File: src/rtl/alu_pipe.sv
// Two-stage pipelined ALU with zx/nx/zy/ny/f/no control, carry/overflow flags,
// valid/ready handshakes on both sides, tag passthrough and a wrapping op counter.
module alu_pipe #(
   parameter int WIDTH   = 16,
   parameter int TAG_W   = 4,
   parameter int COUNT_W = 16
) (
   input  logic               clk,
   input  logic               rst_n,
   input  logic               in_valid,
   output logic               in_ready,
   input  logic [WIDTH-1:0]   x,
   input  logic [WIDTH-1:0]   y,
   input  logic [5:0]         ctl,
   input  logic [TAG_W-1:0]   tag,
   output logic               out_valid,
   input  logic               out_ready,
   output logic [WIDTH-1:0]   out,
   output logic [TAG_W-1:0]   out_tag,
   output logic               zr,
   output logic               ng,
   output logic               cy,
   output logic               ov,
   output logic [COUNT_W-1:0] op_count
);

   logic               run;
   logic               s1_valid;
   logic [WIDTH-1:0]   s1_x;
   logic [WIDTH-1:0]   s1_y;
   logic               s1_f;
   logic               s1_no;
   logic [TAG_W-1:0]   s1_tag;
   logic               s2_load;
   logic [WIDTH-1:0]   x_z;
   logic [WIDTH-1:0]   y_z;
   logic [WIDTH-1:0]   x_pre;
   logic [WIDTH-1:0]   y_pre;
   logic [WIDTH:0]     sum;
   logic [WIDTH-1:0]   pre_res;
   logic [WIDTH-1:0]   res;
   logic               carry;
   logic               ovf;

   assign x_z   = ctl[5] ? '0 : x;
   assign x_pre = ctl[4] ? ~x_z : x_z;
   assign y_z   = ctl[3] ? '0 : y;
   assign y_pre = ctl[2] ? ~y_z : y_z;

   assign sum     = {1'b0, s1_x} + {1'b0, s1_y};
   assign carry   = s1_f & sum[WIDTH];
   assign ovf     = s1_f & (s1_x[WIDTH-1] == s1_y[WIDTH-1]) & (sum[WIDTH-1] != s1_x[WIDTH-1]);
   assign pre_res = s1_f ? sum[WIDTH-1:0] : (s1_x & s1_y);
   assign res     = s1_no ? ~pre_res : pre_res;

   // run keeps in_ready low until the first edge after reset release
   assign s2_load  = s1_valid & (~out_valid | out_ready);
   assign in_ready = run & (~s1_valid | s2_load);

   always_ff @(posedge clk or negedge rst_n) begin
      if (!rst_n) begin
         run      <= 1'b0;
         s1_valid <= 1'b0;
         s1_x     <= '0;
         s1_y     <= '0;
         s1_f     <= 1'b0;
         s1_no    <= 1'b0;
         s1_tag   <= '0;
      end else begin
         run <= 1'b1;
         if (in_ready) begin
            s1_valid <= in_valid;
            if (in_valid) begin
               s1_x   <= x_pre;
               s1_y   <= y_pre;
               s1_f   <= ctl[1];
               s1_no  <= ctl[0];
               s1_tag <= tag;
            end
         end
      end
   end

   // Output register holds its contents whenever it is not reloaded
   always_ff @(posedge clk or negedge rst_n) begin
      if (!rst_n) begin
         out_valid <= 1'b0;
         out       <= '0;
         out_tag   <= '0;
         zr        <= 1'b0;
         ng        <= 1'b0;
         cy        <= 1'b0;
         ov        <= 1'b0;
      end else if (s2_load) begin
         out_valid <= 1'b1;
         out       <= res;
         out_tag   <= s1_tag;
         zr        <= (res == '0);
         ng        <= res[WIDTH-1];
         cy        <= carry;
         ov        <= ovf;
      end else if (out_ready) begin
         out_valid <= 1'b0;
      end
   end

   always_ff @(posedge clk or negedge rst_n) begin
      if (!rst_n) begin
         op_count <= '0;
      end else if (out_valid & out_ready) begin
         op_count <= op_count + COUNT_W'(1);
      end
   end

endmodule

File: config.mk
export PLATFORM = ihp-sg13g2
export DESIGN_NAME = alu_pipe
export DESIGN_NICKNAME = d
export VERILOG_FILES = /design/src/rtl/alu_pipe.sv
export SDC_FILE = /design/constraint.sdc
export NUM_CORES = 1
export LEC_CHECK = 0
export BUFFER_PORTS_ARGS = -buffer_cell sg13g2_buf_2
export CAP_MARGIN = 20
export CORE_AREA = 18 18 180 183
export DETAILED_ROUTE_END_ITERATION = 16
export DIE_AREA = 0 0 198 201
export HOLD_SLACK_MARGIN = 0.06
export PLACE_DENSITY_LB_ADDON = 0.12
export RECOVER_POWER = 100
export REMOVE_ABC_BUFFERS = 1
export SLEW_MARGIN = 30
export SYNTH_ARGS = -nofsm -noshare
export SYNTH_HDL_FRONTEND = slang
export SYNTH_SLANG_ARGS = --single-unit
File: constraint.sdc
create_clock -name clk -period 2.57 [get_ports clk]
set_clock_uncertainty 0.05 [all_clocks]
set_input_delay 0.1285 -clock clk [delete_from_list [all_inputs] [get_ports clk]]
set_output_delay 0.1285 -clock clk [all_outputs]
set_load 0.005 [all_outputs]
==> summary.md, run 1 <==
| Metric | Value |
|---|---|
| Max Slew Vio Count | `0` |
| Wirelength, routed | `17600 um` |
| Critical path cell sequence | `a21o_2 -> a21oi_2 -> o21ai_1 -> buf_1 -> a21o_1 -> a21oi_1 -> a221oi_1 -> and4_1 -> mux2_1 -> nand4_1 -> nor4_2 -> nand3_1 -> nand2_1` |
| Worst Max-Slew Pin Slew | `385 ps` |
| Area leader, netlist | `dfrbpq_1` |
| Vias in the first global route | `around 4400` |
| Share of layout cells above drive strength 1 | `9.46%` |
| H-tree levels | `4` |
| GRT Util Overall | `between 6 and 7%` |
| DR pass1 iterations | `4` |
| Worst-Skew Late Latency | `290 ps` |
| GPL Wtd Cong | `0.526` |
| Initial core utilization | `around a third` |
| Post-DP HPWL | `~14000 um` |
| Mapped Cells | `578` |
| Area of the die | `just under 40000 um2` |
| Kind of end point of the critical path | `flop` |
| Drt drc | `0` |
| Core ar. | `approximately 26000 um2` |
| Mapped Area | `9000 um2` |
| Tap cells | `0` |
| Crit path DAT | `roughly 2500 ps` |
| Hold WC Path Type | `in2reg` |
| Die X | `roughly 200 um` |
| Post-route insts no fill | `around 700` |
| Fmax | `between 0.4 and 0.5 GHz` |
| Total negative slack | `0 ps` |
| Clock buffer depth | `2` |
| Distinct cells, synth | `36` |
| Area Overhead vs Synth | `20.1%` |
| Synth warn | `1` |
| Most common cell in the netlist | `dfrbpq_1` |
| CTS tree | `done` |
| Critical path's largest stage delay | `280 ps` |
| Maximum number of pins on one net before global-route repair | `17` |
| Post-synth top cells | `dfrbpq_1, nand2_1, o21ai_1` |
| Worst endpoint required time | `2700 ps` |
| Maxcap violations | `0` |
| R2R Setup Slk | `just over 200 ps` |
| CP Launch Type | `flop` |
| Max-fanout violation count | `1` |
| Final #Nets | `~770` |
| # diodes | `0` |
| Initial antenna violation count | `0` |
| P_leak | `~1000 nW` |
| First-pass GRT wire length | `between 20000 and 30000 um` |
| Synth top area cells | `dfrbpq_1, xnor2_1, o21ai_1` |
| Top_reg_cell synth | `dfrbpq_1` |
| Crit path from | `s1_y[0]` |
| # port buffers | `87` |
| Final-report hold violation count | `0` |
| Root Buffer | `buf_8` |
| Worst VDD drop | `approximately 7.2 mV` |
| WL/cell | `24.4 um` |
| Critical path fanouts, max | `7` |
| Slowest cell on the critical path | `o21ai_1` |
| Period minus WS final | `2370 ps` |
| Syn_area_per_cell | `15.6 um2` |
| FP Rows | `43` |
| Post-synth top area share | `a little over two fifths` |
| Final ANT Viol Nets | `0` |
| Initial drt markers | `approximately 180` |
| WS Path Type | `reg2reg` |
| Unrepaired setup endpoints after global routing | `false` |
| Worst r2r src | `s1_y[0]` |
| FF+latch count, synth | `80` |
| Failing checks | `max-fanout violations` |
| CTS Buf Count | `17` |
| Placed cell count | `675` |
| Via count | `approximately 4200` |
| Vias/cell | `between 5 and 6` |
| Grt ovf | `0` |
| Chip Height | `201 um` |
| Power per cell area | `approximately 440 nW/um2` |
| Worst-path clk slew | `around 30 ps` |
| Hold Path Origin | `x[3]` |
| Final setup vio count | `0` |
| CTS sink cnt | `80` |
| Num ports | `88` |
| Tcrit/Tclk final | `92.0%` |
| Register area share after synthesis | `approximately 44%` |
| Status | `finished, violations left` |
| Relative slew slack | `about 85%` |
layer usage:
| layer | share of wire [%] | wire (um) | GRT usage (%) |
|---|---|---|---|
| Metal2 | 53 | 9250 | 15.1 |
| Metal3 | 46 | 8080 | 9.98 |
| Metal4 | 1.4 | 247 | 0.0227 |
| Metal5 | 0 | 0 | 0 |
worst max-delay path, delay by kind of cell (launching register included):
family	cells	cell delay, ps
buffers and inverters	1	170
AOI/OAI and AO/OA	6	990
muxes	1	120
DFF	1	250
and+or+nand+nor	5	690
worst paths after layout:
kind                            cells past startpoint   endpoint
min in group asynchronous                           2  s1_tag[3]
worst max-delay path                               13         zr
worst min-delay path                                5    s1_x[3]
worst max register to register                     13         zr
max in group asynchronous                           5   s1_y[13]
worst min register to register                      2     out[4]
power by group:
| group | internal (mW) | switching [mW] |
|---|---|---|
| combinational | 0.510 | 0.582 |
| clock | 0.931 | 0.405 |
| sequential | 2.10 | 0.167 |
| total | 3.54 | 1.15 |
what timing repair did:
action,CTS,global route
gates resized for setup,0,0
hold buffers,24,0
endpoints found under the hold margin,30,0
setup buffers,0,3
setup endpoints to repair,0,1
final cells by class:
class / count / area (um2)
Tie cell: 1 / 7.26
Sequential cell: 80 / 3920
Multi-Input combinational cell: 436 / 4510
Fill cell: 1683 / 15500
Clock buffer: 17 / 749
Inverter: 15 / 88.9
Timing Repair Buffer: 170 / 1530
logic make-up after synthesis:
logic type,after synthesis,synth area share (%)
buffers and inverters,61,6.27
AOI/OAI and AO/OA,117,12.7
DFF,80,43.6
other,1,0.0807
and+or+nand+nor,230,22.3
muxes,17,3.43
xor gates and xnor gates,72,11.6
sequential cells by signal, summed over array words and instances (netlist names):
name       cells
cy             1
op_count      16
out           16
out_tag        4
out_valid      1
ov             1
run            1
s1_f           1
s1_no          1
s1_tag         4
s1_valid       1
s1_x          16
s1_y          16
zr             1
stage by stage:
step | hold WS (ps) | area, um2 | util [%] | setup slack, ps | total power [mW]
2_1_floorplan | 176 | 8520 | - | 398 | 2.96
3_3_place_gp | 220 | 9720 | 37.0 | 233 | 3.39
3_5_place_dp | 227 | 9720 | 37.0 | 147 | 3.42
4_1_cts | 60.3 | 10900 | 41.3 | 126 | 4.80
5_1_grt | 76.3 | 10800 | 41.1 | 15.8 | 4.96
6_report | 71.9 | 10800 | 41.1 | 205 | 4.70
cell usage in the layout, fill, tap and decap left out, types with 2 or more instances in the layout:
master,netlist,routed
xor2_1,11,11
and3_1,8,8
nor2_1,30,30
buf_1,31,102
and2_1,15,15
nand2_1,77,77
buf_16,1,16
nor4_1,3,3
a21oi_2,2,2
xnor2_1,61,61
a22oi_1,4,4
or2_1,7,7
and4_1,6,6
buf_2,3,44
nand3b_1,4,4
a21o_1,7,7
dlygate4sd3_1,0,24
nor2b_1,30,30
a221oi_1,6,6
dfrbpq_1,80,80
nand2b_1,8,8
inv_1,13,13
a21oi_1,34,34
nand4_1,9,9
nand3_1,19,19
nor3_1,11,11
mux2_1,17,17
o21ai_1,63,63
(Power assumes the default switching activity.)
==> inputs of run 2 (changes only) <==
--- a/config.mk
+++ b/config.mk
@@ -7,6 +7,8 @@
 export LEC_CHECK = 0
 export BUFFER_PORTS_ARGS = -buffer_cell sg13g2_buf_2
 export CAP_MARGIN = 20
+export CELL_PAD_IN_SITES_DETAIL_PLACEMENT = 0
+export CELL_PAD_IN_SITES_GLOBAL_PLACEMENT = 1
 export CORE_AREA = 18 18 180 183
 export DETAILED_ROUTE_END_ITERATION = 16
 export DIE_AREA = 0 0 198 201
==> run 2 against run 1 <==
  * The flow still finishes with violations (max-fanout violations)
  * Critical path depth is the same
  * Setup slack improved by 36 ps
  * Sequential power about the same
  * Cell count decreased by 0.56%
  * First-iteration DRC count increased by 43%
  * Clock-buffer cell count unchanged
  * Maximum frequency grew 1.5%
  * Routed wire length grew 1.7%
  * Critical endpoint is now out[15]
  * Largest cell class unchanged
  * Largest power group unchanged
==> summary.md, run 2 (synthesis gave the netlist of run 1 again) <==
| Metric | Value |
|---|---|
| Status | `finished, violations left` |
| Failing checks | `max-fanout violations` |
| # diodes | `0` |
| CTS sink cnt | `80` |
| Cts repair resizes | `0` |
| Post-DP HPWL | `~15000 um` |
| Kind of end point of the critical path | `flop` |
| Initial core utilization | `between 30% and 40%` |
| Combinational share of power | `23.1%` |
| Share of layout cells above drive strength 1 | `9.09%` |
| H-tree levels | `4` |
| Initial antenna violation count | `0` |
| Period minus WS final | `2330 ps` |
| R2R Setup Slk | `~240 ps` |
| Cell internal pwr | `around 3.5 mW` |
| Relative slew slack | `approximately 82%` |
| CP Launch Type | `flop` |
| Worst reg2reg endpoint | `out[15]` |
| PnR Total Power | `4.70 mW` |
| Core ar. | `26300 um2` |
| Worst Max-Slew Pin Slew | `451 ps` |
| Most frequent cells in the layout | `buf_1, dfrbpq_1, nand2_1` |
| GRT Util Overall | `about 6.2%` |
| Die X | `between 150 and 200 um` |
| Final-report hold violation count | `0` |
| Sw frac | `24.7%` |
| FP Rows | `43` |
| Worst-path clk slew | `approximately 30 ps` |
| Crit path DAT | `between 2000 and 2500 ps` |
| CTS Buf Count | `17` |
| NetSw | `roughly 1.2 mW` |
| Worst VDD drop | `approximately 13 mV` |
| Chip Height | `around 200 um` |
| Vias in the first global route | `around 4500` |
| Num ports | `88` |
| Via count | `between 4000 and 5000` |
| DR pass1 iterations | `4` |
| Maximum number of pins on one net before global-route repair | `17` |
| WS Path Type | `reg2reg` |
| Grt ovf | `0` |
| Area of the die | `39800 um2` |
| Final ANT Viol Nets | `0` |
| Worst-Skew Late Latency | `~300 ps` |
| Final #Nets | `763` |
| Total negative slack | `0 ps` |
| Tap cells | `0` |
| Worst Reg-to-Reg Cells | `13` |
| Crit path from | `s1_y[4]` |
| P_leak | `1030 nW` |
| Power per cell area | `about 440 nW/um2` |
| Design area | `between 10000 and 15000 um2` |
| Clock power frac | `around 28%` |
| Setup crit end | `out[15]` |
| # port buffers | `87` |
| Critical path fanouts, max | `6` |
| Fmax | `between 0.4 and 0.5 GHz` |
| Tcrit/Tclk final | `90.6%` |
| Max Slew Vio Count | `0` |
| First-pass GRT wire length | `~28000 um` |
| WL/cell | `between 20 and 25 um` |
| Most common cell after layout, fill and taps aside | `buf_1` |
| Max-fanout violation count | `1` |
| Worst r2r src | `s1_y[4]` |
| Clock buffer depth | `2` |
| Drt drc | `0` |
| Unrepaired setup endpoints after global routing | `false` |
| Sequential share of power | `approximately half` |
| Final setup vio count | `0` |
| GPL Wtd Cong | `roughly 0.51` |
| Area after DPL | `9700 um2` |
| CTS tree | `done` |
| Wirelength, routed | `around 18000 um` |
| Maxcap violations | `0` |
| Area Overhead vs Synth | `19.4%` |
| Worst endpoint required time | `2690 ps` |
| Final Util | `around 41%` |
| Root Buffer | `buf_8` |
| Vias/cell | `around 5.9` |
| Initial drt markers | `251` |
| Hold WC Path Type | `in2reg` |
## run 2: changes by cell type in the layout (fill, tap and decap cells not counted), sizes merged
cell         previous run  this run
buf                   163       161
dlygate4sd3            24        22
## run 2: timing repair
action                                 CTS  global route
setup buffers                            0             3
endpoints found under the hold margin   29             0
hold buffers                            22             0
setup endpoints to repair                0             1
## run 2: per-layer routing
metal | part of all wire [%] | wire length (um) | global-route usage [%] | up-vias
Metal2 | 49 | 8720 | 14.3 | 1889
Metal4 | 2.1 | 379 | 0.159 | 0
Metal3 | 49 | 8770 | 10.7 | 75
Metal1 | - | - | - | 2274
Metal5 | 0 | 0 | 0 | -
## run 2: how the worst min path moves through the flow
stage | cells past startpoint | start | to
6_report | 4 | y[14] | s1_y[14]
5_1_grt | 4 | y[12] | s1_y[12]
4_1_cts | 4 | y[12] | s1_y[12]
3_5_place_dp | 1 | op_count[15] | op_count[15]
3_3_place_gp | 1 | op_count[15] | op_count[15]
2_1_floorplan | 0 | rst_n | cy
## run 2: power by group through the flow
stage / clock network [mW] / registers, mW / logic [mW]
finish: 1.34 / 2.28 / 1.09
global route: 1.42 / 2.32 / 1.23
CTS: 1.37 / 2.29 / 1.14
detailed placement: 0 / 2.30 / 1.12
global placement: 0 / 2.29 / 1.12
floorplan: 0 / 2.27 / 0.681
## run 2: cell type report
| class | count | area (um2) |
|---|---|---|
| flip-flops and latches | 80 | 3920 |
| fillers | 1689 | 15500 |
| repair buffers | 166 | 1480 |
| inverters | 15 | 88.9 |
| clock buffers | 17 | 749 |
| multi-input cells | 436 | 4500 |
| tie cells | 1 | 7.26 |
## run 2: worst max-delay path, cell delays in order (launching register included)
cell and delay (ps):
dfrbpq_1 220, buf_1 140, nand4_1 80, nand4_1 120
o21ai_1 210, and4_1 220, a21oi_1 160, o21ai_1 250
o21ai_1 170, and3_1 140, o21ai_1 140, nand2_1 120
xnor2_1 120, o21ai_1 80
## run 2: stage by stage
stage | std cells | hold WS, ps | setup WS, ps
global placement | 673 | 219 | 281
floorplan | 532 | 176 | 398
CTS | 712 | 60.1 | 225
global route | 715 | 70.3 | 43.1
detailed placement | 673 | 223 | 240
finish | 715 | 70.1 | 241
